`config.mk`:
```
export PLATFORM = asap7
export DESIGN_NAME = ad7864_rd_seq
export DESIGN_NICKNAME = d
export VERILOG_FILES = /design/src/rtl/ad7864_pkg.sv /design/src/rtl/ad7864_rd_seq_sync2ff.sv /design/src/rtl/ad7864_rd_seq.sv
export SDC_FILE = /design/constraint.sdc
export NUM_CORES = 1
export LEC_CHECK = 0
export ABC_CLOCK_PERIOD_IN_PS = 243
export BUFFER_PORTS_ARGS = -buffer_cell BUFx4_ASAP7_75t_R
export CAP_MARGIN = 20
export CORE_MARGIN = 1
export CORE_UTILIZATION = 35
export CORNER = BC
export DETAILED_ROUTE_END_ITERATION = 8
export PLACE_DENSITY = 0.52
export SLEW_MARGIN = 40
export SYNTH_ARGS = -nofsm -noshare
export SYNTH_HDL_FRONTEND = slang
export SYNTH_SLANG_ARGS = --single-unit
export TNS_END_PERCENT = 10
```
`constraint.sdc`:
```
# times in ps, capacitances in fF
create_clock -name clkin -period 243 [get_ports clkin]
set_input_delay 48.6 -clock clkin [delete_from_list [all_inputs] [get_ports clkin]]
set_output_delay 48.6 -clock clkin [all_outputs]
set_load 1 [all_outputs]
```
`src/rtl/ad7864_pkg.sv`:
```
// Shared types and widths for the AD7864 read sequencer.
package ad7864_pkg;

  localparam int ADC_W = 12;
  localparam int OUT_W = 16;

  typedef enum logic [2:0] {
    S_IDLE,
    S_CONV,
    S_SETUP,
    S_RD,
    S_RECOV
  } seq_state_e;

endpackage

```
`src/rtl/ad7864_rd_seq_sync2ff.sv`:
```
// Two-flop synchronizer for the asynchronous BUSY input.
module sync2ff (
  input  logic clkin,
  input  logic rst,
  input  logic d_i,
  output logic q_o
);

  logic meta_q;
  logic sync_q;

  always_ff @(posedge clkin or posedge rst) begin
    if (rst) begin
      meta_q <= 1'b0;
      sync_q <= 1'b0;
    end else begin
      meta_q <= d_i;
      sync_q <= meta_q;
    end
  end

  assign q_o = sync_q;

endmodule

```
`src/rtl/ad7864_rd_seq.sv`:
```
// Reads NCH channels from each of NCHIP AD7864s after every conversion, one word per read.
// Define AD7864_RD_SEQ_TAG_EN to carry {chip,channel} in out_data[15:12].
module ad7864_rd_seq
  import ad7864_pkg::*;
#(
  parameter int NCHIP       = 4,
  parameter int NCH         = 4,
  parameter int RD_LOW_CYC  = 3,
  parameter int RD_HIGH_CYC = 2
) (
  input  logic             clkin,
  input  logic             rst,
  input  logic             busy,
  input  logic [ADC_W-1:0] db,
  output logic [NCHIP-1:0] cs_bar,
  output logic             rd_bar,
  output logic [OUT_W-1:0] out_data,
  output logic             out_valid,
  input  logic             out_ready,
  output logic             frame_done,
  output logic             overrun
);

  localparam int CHIP_W  = (NCHIP > 4) ? $clog2(NCHIP) : 2;
  localparam int CH_W    = (NCH > 4) ? $clog2(NCH) : 2;
  localparam int TMR_MAX = (RD_LOW_CYC > RD_HIGH_CYC) ? RD_LOW_CYC : RD_HIGH_CYC;
  localparam int TMR_W   = (TMR_MAX > 2) ? $clog2(TMR_MAX) : 1;

  localparam logic [CHIP_W-1:0] CHIP_LAST = CHIP_W'(NCHIP - 1);
  localparam logic [CH_W-1:0]   CH_LAST   = CH_W'(NCH - 1);
  localparam logic [TMR_W-1:0]  TMR_LOW   = TMR_W'(RD_LOW_CYC - 1);
  localparam logic [TMR_W-1:0]  TMR_HIGH  = TMR_W'(RD_HIGH_CYC - 1);

  seq_state_e        state_q, state_d;
  logic [CHIP_W-1:0] chip_q, chip_d;
  logic [CH_W-1:0]   ch_q, ch_d;
  logic [TMR_W-1:0]  tmr_q, tmr_d;
  logic [ADC_W-1:0]  samp_q, samp_d;
  logic [NCHIP-1:0]  cs_bar_q, cs_bar_d;
  logic              rd_bar_q, rd_bar_d;
  logic [OUT_W-1:0]  out_data_q, out_data_d;
  logic              out_valid_q, out_valid_d;
  logic              frame_done_q, frame_done_d;
  logic              overrun_q, overrun_d;
  logic              busy_s, busy_s_q, busy_rise;
  logic [OUT_W-1:0]  word;

  sync2ff u_busy_sync (
    .clkin (clkin),
    .rst   (rst),
    .d_i   (busy),
    .q_o   (busy_s)
  );

  assign busy_rise = busy_s & ~busy_s_q;

`ifdef AD7864_RD_SEQ_TAG_EN
  assign word = {chip_q[1:0], ch_q[1:0], samp_q};
`else
  assign word = {{(OUT_W - ADC_W){1'b0}}, samp_q};
`endif

  always_comb begin
    state_d      = state_q;
    chip_d       = chip_q;
    ch_d         = ch_q;
    tmr_d        = tmr_q;
    samp_d       = samp_q;
    out_data_d   = out_data_q;
    out_valid_d  = out_valid_q & ~out_ready;
    frame_done_d = 1'b0;
    // A new conversion during a read burst is flagged but never read.
    overrun_d    = overrun_q | (busy_rise & (state_q inside {S_SETUP, S_RD, S_RECOV}));

    case (state_q)
      S_IDLE: if (busy_s) state_d = S_CONV;
      S_CONV: begin
        if (!busy_s) begin
          state_d = S_SETUP;
          chip_d  = '0;
          ch_d    = '0;
        end
      end
      S_SETUP: begin
        state_d = S_RD;
        tmr_d   = TMR_LOW;
      end
      S_RD: begin
        if (tmr_q == '0) begin
          samp_d  = db;
          state_d = S_RECOV;
          tmr_d   = TMR_HIGH;
        end else begin
          tmr_d = tmr_q - TMR_W'(1);
        end
      end
      S_RECOV: begin
        if (tmr_q != '0) begin
          tmr_d = tmr_q - TMR_W'(1);
        end else if (!out_valid_q || out_ready) begin
          out_data_d  = word;
          out_valid_d = 1'b1;
          if (ch_q != CH_LAST) begin
            ch_d    = ch_q + CH_W'(1);
            state_d = S_RD;
            tmr_d   = TMR_LOW;
          end else if (chip_q != CHIP_LAST) begin
            chip_d  = chip_q + CHIP_W'(1);
            ch_d    = '0;
            state_d = S_SETUP;
          end else begin
            state_d      = S_IDLE;
            frame_done_d = 1'b1;
          end
        end
      end
      default: state_d = S_IDLE;
    endcase

    // Strobes are registered from the next state so the ADC pins never glitch.
    rd_bar_d = (state_d != S_RD);
    cs_bar_d = '1;
    if (state_d inside {S_SETUP, S_RD, S_RECOV}) cs_bar_d = ~(NCHIP'(1) << chip_d);
  end

  always_ff @(posedge clkin or posedge rst) begin
    if (rst) begin
      state_q      <= S_IDLE;
      chip_q       <= '0;
      ch_q         <= '0;
      tmr_q        <= '0;
      samp_q       <= '0;
      cs_bar_q     <= '1;
      rd_bar_q     <= 1'b1;
      out_data_q   <= '0;
      out_valid_q  <= 1'b0;
      frame_done_q <= 1'b0;
      overrun_q    <= 1'b0;
      busy_s_q     <= 1'b0;
    end else begin
      state_q      <= state_d;
      chip_q       <= chip_d;
      ch_q         <= ch_d;
      tmr_q        <= tmr_d;
      samp_q       <= samp_d;
      cs_bar_q     <= cs_bar_d;
      rd_bar_q     <= rd_bar_d;
      out_data_q   <= out_data_d;
      out_valid_q  <= out_valid_d;
      frame_done_q <= frame_done_d;
      overrun_q    <= overrun_d;
      busy_s_q     <= busy_s;
    end
  end

  assign cs_bar     = cs_bar_q;
  assign rd_bar     = rd_bar_q;
  assign out_data   = out_data_q;
  assign out_valid  = out_valid_q;
  assign frame_done = frame_done_q;
  assign overrun    = overrun_q;

endmodule

```
`asap7_excerpts/config.mk`:
```
# Some lines of asap7/config.mk
# The design's config.mk overrides what is set with ?=.
export DONT_USE_CELLS          = *x1p*_ASAP7* *xp*_ASAP7*
export DONT_USE_CELLS          += SDF* ICG*
export MIN_ROUTING_LAYER       ?= M2
export MIN_CLK_ROUTING_LAYER   ?= M4
export MAX_ROUTING_LAYER       ?= M7
```
`asap7_excerpts/tech.lef`:
```
# Some lines of asap7/lef/asap7_tech_1x_201209.lef
LAYER M2
  TYPE ROUTING ;
  DIRECTION HORIZONTAL ;
  WIDTH 0.018 ;
  PITCH 0.045 0.036 ;
END M2
LAYER M3
  TYPE ROUTING ;
  DIRECTION VERTICAL ;
  PITCH 0.036 ;
  WIDTH 0.018 ;
END M3
LAYER M4
  TYPE ROUTING ;
  DIRECTION HORIZONTAL ;
  PITCH 0.048 ;
  WIDTH 0.024 ;
END M4
LAYER M5
  TYPE ROUTING ;
  DIRECTION VERTICAL ;
  PITCH 0.048 ;
  WIDTH 0.024 ;
END M5
LAYER M6
  TYPE ROUTING ;
  DIRECTION HORIZONTAL ;
  PITCH 0.064 ;
  WIDTH 0.032 ;
END M6
LAYER M7
  TYPE ROUTING ;
  DIRECTION VERTICAL ;
  PITCH 0.064 ;
  WIDTH 0.032 ;
  TYPE ROUTING ;
  DIRECTION VERTICAL ;
END M7
# Some lines of asap7/lef/asap7sc7p5t_28_R_1x_220121a.lef
SITE asap7sc7p5t
  CLASS CORE ;
  SIZE 0.054 BY 0.270 ;
END asap7sc7p5t
```
`asap7_excerpts/setRC.tcl`:
```
# Some lines of asap7/setRC.tcl
# Resistance in kohm and capacitance in fF, per um of wire. Final timing uses extracted values instead.
set_layer_rc -layer M2 -resistance 4.62311E-02 -capacitance 1.84542E-01
set_layer_rc -layer M3 -resistance 3.63251E-02 -capacitance 1.53955E-01
set_layer_rc -layer M4 -resistance 2.03083E-02 -capacitance 1.89434E-01
set_layer_rc -layer M5 -resistance 1.93005E-02 -capacitance 1.71593E-01
set_layer_rc -layer M6 -resistance 1.18619E-02 -capacitance 1.76146E-01
set_layer_rc -layer M7 -resistance 1.25311E-02 -capacitance 1.47030E-01
set_wire_rc -signal -resistance 3.23151E-02 -capacitance 1.73323E-01
set_wire_rc -clock -resistance 5.13971E-02 -capacitance 1.44549E-01
```
`asap7_excerpts/cells.lib`:
```
/* Parts of the Liberty data used for synthesis and timing (excerpt, values as in the source). It
   holds, for a selection of cell families, the type with the most total area after synthesis (run
   1). It also covers part of the worst setup path after synthesis (run 1). Delay tables are given
   for some arcs of that path. Where several tables fit an arc's edges, the slowest sets its delay;
   tables that set no delay on this path are left out. Units and nominal conditions, the same in
   each file, are given once. Everything else is left out. */
/* asap7/lib/NLDM/asap7sc7p5t_INVBUF_RVT_FF_nldm_220122.lib.gz */
library (asap7sc7p5t_INVBUF_RVT_FF_nldm_211120) {
  delay_model : table_lookup;
  capacitive_load_unit (1,ff);
  leakage_power_unit : "1pW";
  time_unit : "1ps";
  voltage_unit : "1V";
  nom_temperature : 0;
  nom_voltage : 0.77;
  operating_conditions (PVT_0P77V_0C) {
    process : 1;
    temperature : 0;
    voltage : 0.77;
  }
  cell (INVx1_ASAP7_75t_R) {
    area : 0.04374;
    leakage_power () {
      value : 32.6162;
    }
    pin (Y) {
      direction : output;
      function : "!A";
      max_capacitance : 46.08;
    }
    pin (A) {
      direction : input;
      capacitance : 0.683716;
    }
  }
}
/* asap7/lib/NLDM/asap7sc7p5t_OA_RVT_FF_nldm_211120.lib.gz */
library (asap7sc7p5t_OA_RVT_FF_nldm_211120) {
  lu_table_template (delay_template_7x7_x1) {
    variable_1 : input_net_transition;
    variable_2 : total_output_net_capacitance;
  }
  cell (OA211x2_ASAP7_75t_R) {
    area : 0.11664;
    pin (Y) {
      direction : output;
      function : "(A1 * B * C) + (A2 * B * C)";
      max_capacitance : 92.16;
      timing () {
        related_pin : "C";
        timing_sense : positive_unate;
        timing_type : combinational;
        when : "(A1 * A2 * B)";
        cell_fall (delay_template_7x7_x1) {
          index_1 ("5, 10, 20, 40, 80, 160, 320");
          index_2 ("1.44, 2.88, 5.76, 11.52, 23.04, 46.08, 92.16");
          values ( \
            "27.1437, 30.0481, 34.6625, 42.3958, 56.3538, 83.3534, 137.074", \
            "28.6706, 31.5883, 36.2155, 43.9349, 57.895, 84.929, 138.605", \
            "31.9513, 34.8739, 39.486, 47.2416, 61.2327, 88.2592, 141.959", \
            "39.046, 41.9706, 46.5695, 54.2892, 68.2576, 95.2904, 148.977", \
            "51.105, 54.2167, 59.0118, 66.8086, 80.8461, 107.709, 161.442", \
            "68.6112, 72.0345, 77.2663, 85.5249, 99.8177, 126.838, 180.398", \
            "94.7547, 98.6063, 104.514, 113.382, 128.08, 155.176, 208.584" \
          );
        }
      }
    }
    pin (A1) {
      direction : input;
      capacitance : 0.541166;
    }
    pin (A2) {
      direction : input;
      capacitance : 0.570419;
    }
    pin (B) {
      direction : input;
      capacitance : 0.437017;
    }
    pin (C) {
      direction : input;
      capacitance : 0.447261;
    }
  }
  cell (OA21x2_ASAP7_75t_R) {
    area : 0.10206;
    leakage_power () {
      value : 118.393;
    }
    pin (Y) {
      direction : output;
      function : "(A1 * B) + (A2 * B)";
      max_capacitance : 92.16;
    }
    pin (A1) {
      direction : input;
      capacitance : 0.618357;
    }
    pin (A2) {
      direction : input;
      capacitance : 0.64849;
    }
    pin (B) {
      direction : input;
      capacitance : 0.636321;
    }
  }
}
/* asap7/lib/NLDM/asap7sc7p5t_SIMPLE_RVT_FF_nldm_211120.lib.gz */
library (asap7sc7p5t_SIMPLE_RVT_FF_nldm_250407) {
  cell (NAND2x1_ASAP7_75t_R) {
    area : 0.08748;
    cell_leakage_power : 73.0228;
    leakage_power () {
      value : 73.0228;
    }
    pin (Y) {
      direction : output;
      function : "(!A) + (!B)";
      max_capacitance : 46.08;
    }
    pin (A) {
      direction : input;
      capacitance : 1.07898;
    }
    pin (B) {
      direction : input;
      capacitance : 1.08055;
    }
  }
  cell (OR3x1_ASAP7_75t_R) {
    area : 0.08748;
    cell_leakage_power : 72.8067;
    leakage_power () {
      value : 72.8067;
    }
    pin (Y) {
      direction : output;
      function : "(A) + (B) + (C)";
      max_capacitance : 46.08;
    }
    pin (A) {
      direction : input;
      capacitance : 0.653695;
    }
    pin (B) {
      direction : input;
      capacitance : 0.613187;
    }
    pin (C) {
      direction : input;
      capacitance : 0.646268;
    }
  }
}
/* asap7/lib/NLDM/asap7sc7p5t_SEQ_RVT_FF_nldm_220123.lib */
library (asap7sc7p5t_SEQ_RVT_FF_nldm_220123) {
  lu_table_template (delay_template_7x7) {
    variable_1 : input_net_transition;
    variable_2 : total_output_net_capacitance;
  }
  cell (DFFASRHQNx1_ASAP7_75t_R) {
    area : 0.37908;
    leakage_power () {
      value : 190.671;
    }
    pin (QN) {
      direction : output;
      function : "IQN";
      max_capacitance : 46.08;
      timing () {
        related_pin : "CLK";
        timing_sense : non_unate;
        timing_type : rising_edge;
        cell_fall (delay_template_7x7) {
          index_1 ("5, 10, 20, 40, 80, 160, 320");
          index_2 ("0.72, 1.44, 2.88, 5.76, 11.52, 23.04, 46.08");
          values ( \
            "36.5224, 40.4407, 46.7566, 56.3899, 71.9257, 99.6584, 153.253", \
            "38.0546, 41.9779, 48.2945, 57.9249, 73.4601, 101.169, 154.744", \
            "40.8568, 44.7739, 51.0991, 60.73, 76.2625, 103.966, 157.508", \
            "45.0069, 48.9207, 55.2367, 64.8754, 80.4174, 108.155, 161.747", \
            "50.5199, 54.4289, 60.7485, 70.3828, 85.9414, 113.695, 167.257", \
            "57.7569, 61.6462, 67.9493, 77.5765, 93.1119, 120.851, 174.49", \
            "66.8251, 70.6945, 76.9778, 86.5942, 102.135, 129.85, 183.41" \
          );
        }
      }
    }
    pin (CLK) {
      direction : input;
      capacitance : 0.503152;
    }
    pin (D) {
      direction : input;
      capacitance : 0.623429;
    }
    pin (RESETN) {
      direction : input;
      capacitance : 0.802909;
    }
    pin (SETN) {
      direction : input;
      capacitance : 1.16446;
    }
    ff (IQN,IQNN) {
      clear : "!SETN";
      clocked_on : "CLK";
      next_state : "!D";
      preset : "!RESETN";
    }
  }
}
```
## Word-level counts from Yosys, hierarchy flattened

Cells that the tools add are included.

| storage, ports and cells | value |
|---|---|
| logic and storage cells | 88 |
| bits in registers | 44 |
| input port bits | 16 |
| output and inout bits | 24 |

| cells by class | value |
|---|---|
| bitwise gates (word level) | 8 |
| add/sub/neg operators | 3 |
| shift-type cells | 1 |
| muxes and demuxes | 34 |
| reductions and logical operators | 12 |
| eq/ne operators | 16 |

Operators by type and width:

| operator | number |
|---|---|
| 2-to-1 mux 2 bit | 16 |
| 2-to-1 mux 3 bit | 5 |
| one-hot mux 3 bit (5 select lines) | 1 |
| == test 3 x 2 -> 1 bit, second input constant | 4 |
| != test 3 x 1 -> 1 bit, second input constant | 3 |
| 2-to-1 mux 1 bit | 8 |
| != test 2 bit, second input constant | 4 |
| one-hot mux 2 bit (2 select lines) | 2 |
| == test 3 bit, second input constant | 2 |
| one-hot mux 2 bit (3 select lines) | 1 |
| AND reduction 3 bit | 2 |
| nonzero test 3 bit | 2 |
| AND reduction 5 bit | 1 |
| adder 2 x 1 -> 2 bit, second input constant | 2 |
| 2-to-1 mux 4 bit | 1 |
| inverter 4 bit | 1 |
| nonzero test 2 bit | 2 |
| left shift 1 x 2 -> 4 bit, first input constant | 1 |
| AND 1 bit | 3 |
| == test 3 x 1 -> 1 bit, second input constant | 1 |
| zero test 3 bit | 1 |
| != test 3 x 2 -> 1 bit, second input constant | 1 |
| inverter 1 bit | 3 |
| zero test 2 bit | 1 |
| 6 further kinds | 6 |

## Longest topological paths before layout

Gate-level depths: netlist (run 1).

| depth | value |
|---|---|
| depth after elaboration | 9 |
| depth in mapped cells | 7 |
| depth with buffers taken out | 5 |

## Cells and area by module

A second synthesis (run 1) with hierarchy kept.

| unflattened totals | value |
|---|---|
| cell total of the unflattened synthesis | 210 |
| area total of the unflattened synthesis | 31.289 µm² |

Modules (own cells, without submodules):

| module | cells an instance | area an instance (µm²) | instances | seq. area each (µm²) |
|---|---|---|---|---|
| ad7864_rd_seq | 204 | 30.268 | 1 | 15.921 |
| sync2ff | 6 | 1.021 | 1 | 0.758 |

## Worst setup path before layout (run 1)

No wires, ideal clock.

| timing path | value |
|---|---|
| kind | register to register |
| start | register tmr_q[0] |
| end | register out_data_q[0] (netlist: out_data[0]) |
| setup time | 14.7 ps |
| data arrival time | 175.1 ps |
| required time | 228.3 ps |
| stages on the path, launching flop included | 7 |
| slack | 53.2 ps |
| clock period less this slack | 189.8 ps |
| cells stage by stage | DFFASRHQNx1 > OA211x2 > AND3x1 > BUFx6f > BUFx2 > NAND2x1 > OA21x2 |

| on the way | value |
|---|---|
| word-level cells in the longest chain between the ends | 3 |

Ends and longest elaborated chain:

| what | RTL line | source |
|---|---|---|
| from (decl) | ad7864_rd_seq.sv:37 | `logic [TMR_W-1:0] tmr_q, tmr_d;` |
| from (signal assigned) | ad7864_rd_seq.sv:144 | `tmr_q <= tmr_d;` |
| nonzero test 2 bit | ad7864_rd_seq.sv:98 | `if (tmr_q != '0) begin` |
| inverter 1 bit (no line) | n/a |  |
| AND reduction 3 bit (no line) | n/a |  |
| to (signal assigned) | ad7864_rd_seq.sv:148 | `out_data_q <= out_data_d;` |
| to (decl) | ad7864_rd_seq.sv:41 | `logic [OUT_W-1:0] out_data_q, out_data_d;` |

Every way passes these cells.
A chain may end at the register's enable or synchronous reset.

## Final worst setup path (run 1)

| timing path | value |
|---|---|
| start | register tmr_q[0] |
| end | register out_data_q[7] (netlist: out_data[7]) |

The elaborated chain is that of the path after synthesis.

## Cells and area after synthesis (run 1), for the excerpt's cell types

Instances and area:

| cell type | number | area (µm²) |
|---|---|---|
| DFFASRHQNx1 | 44 | 16.680 |
| OA21x2 | 27 | 2.756 |
| NAND2x1 | 28 | 2.449 |
| INVx1 | 31 | 1.356 |
| OR3x1 | 9 | 0.787 |
| OA211x2 | 3 | 0.350 |
| other types (25) | 49 | 4.811 |
| total | 191 | 29.189 |

## Slew, load and delay along the worst setup path after synthesis (run 1)

No wires, ideal clock.

| start of the path | value |
|---|---|
| kind | register to register |
| clock arrival at the launching flip-flop | 0.0 ps |

Arc by arc:

| cell type | pins | edges | input transition (ps) | fanout | output load (fF) | arc delay (ps) |
|---|---|---|---|---|---|---|
| DFFASRHQNx1 | CLK -> QN | rise -> fall | 0.0 | 6 | 4.87 | 51.9 |
| OA211x2 | C -> Y | fall -> fall | 36.2 | 4 | 2.48 | 39.8 |
| AND3x1 | C -> Y | fall -> fall | 14.1 | 1 | 1.33 | 15.9 |
| BUFx6f | A -> Y | fall -> fall | 9.1 | 7 | 6.00 | 14.8 |
| BUFx2 | A -> Y | fall -> fall | 8.5 | 10 | 9.94 | 25.6 |
| NAND2x1 | B -> Y | fall -> rise | 27.3 | 1 | 0.64 | 10.9 |
| OA21x2 | B -> Y | rise -> rise | 12.9 | 1 | 0.62 | 16.2 |

| end of the path | value |
|---|---|
| data arrival time | 175.1 ps |
| required time | 228.3 ps |
| slack | 53.2 ps |

==> results of run 1 <==
==> power breakdown <==
| group | leakage [nW] | switching [W] | internal (W) | total [W] |
|---|---|---|---|---|
| clock network | 0.522 | 0.0000827 | 0.0000650 | 0.000148 |
| logic | 11.4 | 0.000191 | 0.000260 | 0.000451 |
| registers | 5.13 | 0.0000859 | 0.000400 | 0.000486 |
| total | 17.1 | 0.000359 | 0.000725 | 0.00108 |
==> cell usage in the layout, fill, tap and decap left out, types with 4 or more instances in the layout <==
master | netlist | layout
BUFx4 | 0 | 35
DFFASRHQNx1 | 44 | 44
INVx1 | 31 | 31
AND4x1 | 4 | 4
NAND2x1 | 28 | 28
BUFx2 | 8 | 5
OR3x1 | 9 | 9
TIELOx1 | 1 | 4
TIEHIx1 | 1 | 44
OA21x2 | 27 | 27
==> registers in the layout, indices dropped and copies added (netlist names), 2 cells and up <==
name	flops
cs_bar	4
out_data	12
state_q	3
chip_q	2
samp_q	12
ch_q	2
tmr_q	2
==> worst min path at each step <==
| stage | start | endpoint | depth (start not counted) |
|---|---|---|---|
| detailed placement | u_busy_sync.meta_q | u_busy_sync.q_o | 1 |
| finish | busy | u_busy_sync.meta_q | 1 |
| floorplan | u_busy_sync.meta_q | u_busy_sync.q_o | 1 |
| CTS | busy | u_busy_sync.meta_q | 1 |
| global placement | u_busy_sync.meta_q | u_busy_sync.q_o | 1 |
| global route | busy | u_busy_sync.meta_q | 1 |
==> cell type report <==
| type | instances | area [um2] |
|---|---|---|
| well taps | 66 | 1.925 |
| clock buffers | 7 | 0.7144 |
| repair buffers | 39 | 3.980 |
| fillers | 449 | 44.12 |
| tie cells | 48 | 2.100 |
| inverters | 33 | 1.487 |
| flip-flops and latches | 44 | 16.68 |
| multi-input cells | 99 | 9.827 |
==> cells by family (layout without fill, tap and decap cells) <==
| kind of cell | count (synthesis) | count (layout) | share of synthesized area |
|---|---|---|---|
| buffers and inverters | 46 | 79 | 0.08891 |
| AOI/OAI and AO/OA | 41 | 41 | 0.1538 |
| other | 2 | 48 | 0.002997 |
| and+or+nand+nor | 58 | 58 | 0.1828 |
| DFF | 44 | 44 | 0.5714 |
==> layer usage <==
layer | vias to the layer above | GRT usage | part of all wire
M5 | 0 | 0.02035 | 0.047
M2 | 992 | 0.1110 | 0.42
M4 | 24 | 0.02384 | 0.077
M3 | 69 | 0.09093 | 0.45
M6 | 0 | 0 | 0
M7 | - | 0 | 0
M1 | 717 | - | -
==> through the flow <==
step / std cells / utilization / hold slack (ps) / cell area (um2)
after floorplan: 237 / - / 30.83 / 31.20
after global placement: 329 / 0.4453 / 31.19 / 36.00
after detailed placement: 329 / 0.4453 / 31.30 / 36.00
after CTS: 336 / 0.4542 / 8.936 / 36.71
after global routing: 336 / 0.4542 / 7.029 / 36.71
final: 336 / 0.4542 / 9.832 / 36.71
==> critical path, stage by stage (launching register included) <==
cell         delay, ps
DFFASRHQNx1         61
OA211x2             42
AND3x1              17
BUFx3               28
NAND2x1             15
OA21x2              17
==> results.cfg, run 1 <==
[place]
dp_hpwl_um = 351.4
port_buffers = 35
preCtsSetupSlack_ps = 50.10
gp_congestion = 0.5329

[pwr]
peakVddDrop_uv = 4854
cellPowerDensity_nw_per_um2 = 29530
leakagePower_nw = 17.06
power_w = 0.001084

[drt]
vias = 1802
dr_wl_m3_um = 211
drt-total-wl_um = 465
final_antenna_net_count = 0
drc_errors = 0
viasPerCell = 5.363
drtPass1Iterations = 3
drt_iter0_drc = 44
routedWlPerCell_um = 1.384
wirelength_m2_um = 194
wl_m4_um = 36

[finish]
syn_to_final_growth_pct = 25.77
layout-drive-gt1-share = 0.3222
diodes = 0
fin_nets = 286

[sta]
finalClockSkew_ps = 3.611
fin_crit_ps = 200.4
min_period_over_period = 0.8249
rsz0062_at_grt = false
tns_ps = 0
fmax_ghz = 4.989
slew_headroom = 0.8115
hold_viol = 0
setup_violations = 0
setup_slack_ps = 42.55
drv_slew = 0
worstMarginPinSlew_ps = 60.33

[synth]
synth_ff_type = DFFASRHQNx1
ys_async_sr_fraction = 1.000
synth.distinct_cells = 31
ys_top_cells_by_count = 44 x DFFASRHQNx1, 31 x INVx1, 28 x NAND2x1, 27 x OA21x2, 9 x OR3x1
synth_warnings = 1
netlist.area_leader.share = 0.5714
avgSynthCellArea_um2 = 0.1528
yosysSeqAreaShare = 0.5714
ys_top_cells_by_area = DFFASRHQNx1 57%, OA21x2 9.4%, NAND2x1 8.4%
yosysMostFrequentCell = DFFASRHQNx1
syn_inst = 191
ys_seq_elements = 44
yosys.area.top_type = DFFASRHQNx1
syn_area_um2 = 29.19

[worst_setup_path]
path_class = flip-flop to flip-flop
path_max_fanout = 24
critPathLaunch = tmr_q[0]
cp-end-kind = flip-flop
reg2reg_slack_ps = 43
cp.required_ps = 270
ff2ff_path_depth = 5
reg2reg_from = tmr_q[0]
start_kind = flip-flop
r2r_end = out_data[7]
endpoint = out_data[7]
critPathArrivalTime_ps = 227

[cts]
postCtsSetupRepairBufs = 0
clkSinkCount = 44
cts-htree-levels = 2
cts_tree = built
root_buffer = BUFx2
clock_latency_ps = 39
cts-resized-gates = 0
clock_path_buffers = 2
cts_hold_buf = 0
cts.clk_slew.worst_paths_ps = 27
cts_buffers = 5

[die]
ios = 40
rows = 33
start_util = 0.3611
core-area_um2 = 80.83
dieArea_um2 = 123.9
die_w_um = 11.13
die_h_um = 11.13

[global_routing]
grt_max_degree = 30
grt_pass1_wl_um = 799
grt.overflow.total = 0
grtUsageTotal = 0.04984
grt_pass1_vias = 1726

[run_status]
outcome = completed

[flow_run]
drv_cap = 0

[worst_hold_path]
hp-class = input port to flip-flop
(Power assumes the default switching activity.)
==> inputs of run 2 (changes only) <==
ABC_CLOCK_PERIOD_IN_PS = 180   (was 243)
PLACE_DENSITY = 0.54   (was 0.52)
clock period = 180 ps   (was 243 ps; I/O delays follow)
==> results.cfg, run 2 (synthesized netlist as in run 1, its figures left out) <==
[cts]
cts_tree = built
clock_path_buffers = 2
cts_buffers = 5
clkSinkCount = 44
postCtsSetupRepairBufs = 0
clock_latency_ps = 41
cts.clk_slew.worst_paths_ps = 28
cts-htree-levels = 2
root_buffer = BUFx2

[drt]
drt_iter0_drc = 38
drtPass1Iterations = 4
final_antenna_net_count = 0
drc_errors = 0
drt-total-wl_um = 479
viasPerCell = 5.659
routedWlPerCell_um = 1.397
vias = 1941

[sta]
setup_violations = 0
rsz0062_at_grt = false
drv_slew = 0
slew_headroom = 0.7826
worstMarginPinSlew_ps = 69.57
min_period_over_period = 0.9652
tns_ps = 0
fin_crit_ps = 173.7
fmax_ghz = 5.756
hold_viol = 0
finalClockSkew_ps = 4.458

[place]
gp_congestion = 0.5676
dp_hpwl_um = 361.5
port_buffers = 35

[pwr]
cellPowerDensity_nw_per_um2 = 39950
leakagePower_nw = 18.07
power_w = 0.001494
peakVddDrop_uv = 7014

[finish]
layout-drive-gt1-share = 0.3394
fin_nets = 293
layout_common_cells = 44 x DFFASRHQNx1, 44 x TIEHIx1, 35 x BUFx4
syn_to_final_growth_pct = 28.12
diodes = 0

[global_routing]
grt_pass1_vias = 1749
grtUsageTotal = 0.05007
grt_max_degree = 32
grt_pass1_wl_um = 791
grt.overflow.total = 0

[die]
ios = 40
start_util = 0.3611
die_w_um = 11.13
rows = 33
die_h_um = 11.13
core-area_um2 = 80.83
dieArea_um2 = 123.9

[worst_setup_path]
path_max_fanout = 7
cp-end-kind = flip-flop
cp.required_ps = 208
critPathArrivalTime_ps = 202
path_class = flip-flop to flip-flop
start_kind = flip-flop

[flow_run]
drv_cap = 0

[worst_hold_path]
hp-class = input port to flip-flop

[run_status]
outcome = completed
[run 2: changes by cell type in the layout (fill, tap and decap cells not counted)]
| cell | before | now |
|---|---|---|
| BUFx12 | 0 | 1 |
| BUFx6f | 1 | 3 |
| INVx4 | 0 | 1 |
| BUFx3 | 3 | 7 |
| BUFx8 | 2 | 0 |
| BUFx2 | 5 | 6 |
[run 2: power breakdown]
| part | total (W) | internal, W | switching (W) |
|---|---|---|---|
| combinational | 0.000657 | 0.000374 | 0.000283 |
| sequential | 0.000639 | 0.000540 | 0.0000994 |
| clock | 0.000197 | 0.0000793 | 0.000118 |
[run 2: timing repair]
action | in CTS | in global routing
gates resized for setup | 0 | 0
hold buffers | 1 | 0
endpoints found under the hold margin | 1 | 0
[run 2: worst paths after layout]
kind,startpoint,to,slack [ps],depth (start not counted)
worst max register to register,state_q[1],cs_bar[2],6,5
worst min-delay path,busy,u_busy_sync.meta_q,8,2
worst max-delay path,state_q[1],cs_bar[2],6,5
max in group asynchronous,rst,u_busy_sync.q_o,113,3
worst min register to register,u_busy_sync.meta_q,u_busy_sync.q_o,32,1
min in group asynchronous,rst,chip_q[0],11,2
[run 2: per-layer routing]
metal / track usage / routed length [um] / up-vias
M7: 0 / 0 / -
M6: 0 / 0 / 0
M5: 0.02205 / 24 / 0
M4: 0.02253 / 48 / 24
M3: 0.09118 / 221 / 112
M2: 0.1117 / 184 / 1074
M1: - / - / 731
[run 2: metrics by stage]
stage | cell area (um2) | worst slack, ps | hold WS [ps] | utilization | std cells
floorplan | 31.22 | -1.639 | 26.03 | - | 237
CTS | 37.40 | 6.980 | 7.436 | 0.4627 | 343
finish | 37.40 | 6.268 | 8.492 | 0.4627 | 343
detailed placement | 36.64 | 11.76 | 31.33 | 0.4533 | 335
global route | 37.40 | 0.1407 | 6.461 | 0.4627 | 343
global placement | 36.64 | 11.69 | 31.19 | 0.4533 | 335
[run 2: final cells by class]
| type | count | area [um2] |
|---|---|---|
| timing repair buffer | 46 | 4.695 |
| fill | 416 | 43.43 |
| clock inverter | 1 | 0.08748 |
| sequential | 44 | 16.68 |
| tie | 48 | 2.100 |
| inverter | 33 | 1.487 |
| tap | 66 | 1.925 |
| clock buffer | 6 | 0.5978 |
| multi-input combinational | 99 | 9.827 |
[run 2: critical path: stages, from the launching register on]
cell         delay (ps)
DFFASRHQNx1          63
AND2x2               25
AND3x1               21
AO221x2              34
INVx3                 7
OR3x1                12
==> inputs of run 3 (changes only) <==
ABC_CLOCK_PERIOD_IN_PS = 160   (was 180)
PLACE_DENSITY = 0.52   (was 0.54)
clock period = 160 ps   (was 180 ps; I/O delays follow)
==> results.cfg, run 3 (synthesized netlist as in run 1, its figures left out) <==
[worst_setup_path]
reg2reg_slack_ps = -10
slowest_stage = DFFASRHQNx1
path_class = flip-flop to flip-flop
crit_path_max_incr_delay_ps = 49
path_max_fanout = 6
start_kind = flip-flop
path_cells = BUFx3 -> BUFx6f -> OR5x1 -> AO221x2 -> INVx3 -> OR3x1
cp.required_ps = 187
critPathArrivalTime_ps = 197
cp-end-kind = flip-flop
ff2ff_path_depth = 6

[sta]
finalClockSkew_ps = 3.314
rsz0062_at_grt = true
hold_viol = 0
min_period_over_period = 1.063
slew_headroom = 0.8061
setup_slack_ps = -10.05
drv_slew = 0
fin_crit_ps = 170.1
tns_ps = -139.3
worstMarginPinSlew_ps = 62.04
fmax_ghz = 5.881
setup_violations = 32
holdWs_ps = 5.013

[cts]
cts_buffers = 5
clock_path_buffers = 2
root_buffer = BUFx2
cts_tree = built
cts-htree-levels = 2
clock_latency_ps = 39
clkSinkCount = 44
cts.clk_slew.worst_paths_ps = 28

[finish]
fin_nets = 320
utilization = 0.4966
diodes = 0
fill_cells = 441
layout_common_cells = 44 x DFFASRHQNx1, 44 x TIEHIx1, 34 x BUFx4
layout-drive-gt1-share = 0.4125
syn_to_final_growth_pct = 37.51
fin_area_um2 = 40.14

[die]
ios = 40
die_w_um = 11.13
start_util = 0.3611
rows = 33
dieArea_um2 = 123.9
die_h_um = 11.13
core-area_um2 = 80.83

[pwr]
p_comb_frac = 0.506
p_clk_frac = 0.097
peakVddDrop_uv = 7894
sequentialPowerShare = 0.397
leakagePower_nw = 22.15
swShare = 0.3306
intPower_w = 0.001195
p_sw_w = 0.0005903
cellPowerDensity_nw_per_um2 = 44480

[global_routing]
grt.overflow.total = 0
grt_max_degree = 31
grt_pass1_wl_um = 861
grt_pass1_vias = 1924
grtUsageTotal = 0.05360

[drt]
drt_iter0_drc = 39
vias = 1960
drc_errors = 0
drt-total-wl_um = 509
drtPass1Iterations = 2
viasPerCell = 5.312
final_antenna_net_count = 0
routedWlPerCell_um = 1.379

[run_status]
violations = negative setup slack
outcome = complete, but fails checks

[place]
preCtsSetupSlack_ps = -9.538
gp_congestion = 0.5444
dp_hpwl_um = 367.6
postPlaceCellArea_um2 = 37.89
port_buffers = 35

[flow_run]
drv_cap = 0

[worst_hold_path]
hp-class = input port to flip-flop
holdPathStages = 2
[run 3: area by class of cell]
type                            instances  area [um2]  area share
Clock buffer                            5      0.3645    0.009081
Clock inverter                          1     0.07290    0.001816
Inverter                               33       1.516     0.03778
Multi-Input combinational cell         99       9.914      0.2470
Sequential cell                        44       16.68      0.4155
Tap cell                               66       1.925     0.04795
Tie cell                               48       2.100     0.05231
Timing Repair Buffer                   73       7.567      0.1885
[run 3: metal layers]
metal / share of wire / global-route usage / wire length (um) / up-vias
M2: 0.39 / 0.1163 / 201 / 1065
M5: 0.035 / 0.01662 / 18 / 0
M1: - / - / - / 784
M6: 0 / 0 / 0 / 0
M3: 0.48 / 0.1050 / 244 / 87
M4: 0.088 / 0.02482 / 45 / 24
M7: 0 / 0 / 0 / -
[run 3: through the flow]
step	total power (W)	cells
finish	0.001786	369
global route	0.001854	369
CTS	0.001794	369
detailed placement	0.001530	348
global placement	0.001531	348
floorplan	0.001288	237
[run 3: power by group through the flow]
stage          logic (W)  clock network, W  registers, W
6_report        0.000903          0.000173      0.000709
5_1_grt         0.000946          0.000190      0.000718
4_1_cts         0.000906          0.000180      0.000709
3_5_place_dp    0.000803                 0      0.000727
3_3_place_gp    0.000803                 0      0.000728
2_1_floorplan   0.000567                 0      0.000721
[run 3: what timing repair did]
| action | in CTS | in global routing |
|---|---|---|
| setup buffers | 13 | 0 |
| pin swaps | 8 | 2 |
| setup endpoints to repair | 33 | 36 |
| hold buffers | 1 | 0 |
| gates resized for setup | 16 | 0 |
| endpoints found under the hold margin | 1 | 0 |
| cloned | 1 | 0 |
[run 3: critical path: cells and delay by family (launching register included)]
family / cells / cell delay, ps
DFF: 1 / 49
and+or+nand+nor: 2 / 36
AOI/OAI and AO/OA: 1 / 29
buffers and inverters: 3 / 42
[run 3: worst paths after layout]
check,start,to
max,state_q[2],cs_bar[2]
min,busy,u_busy_sync.meta_q
max reg2reg,state_q[2],cs_bar[2]
min reg2reg,u_busy_sync.meta_q,u_busy_sync.q_o
max in group asynchronous,rst,out_valid
min in group asynchronous,rst,cs_bar[1]
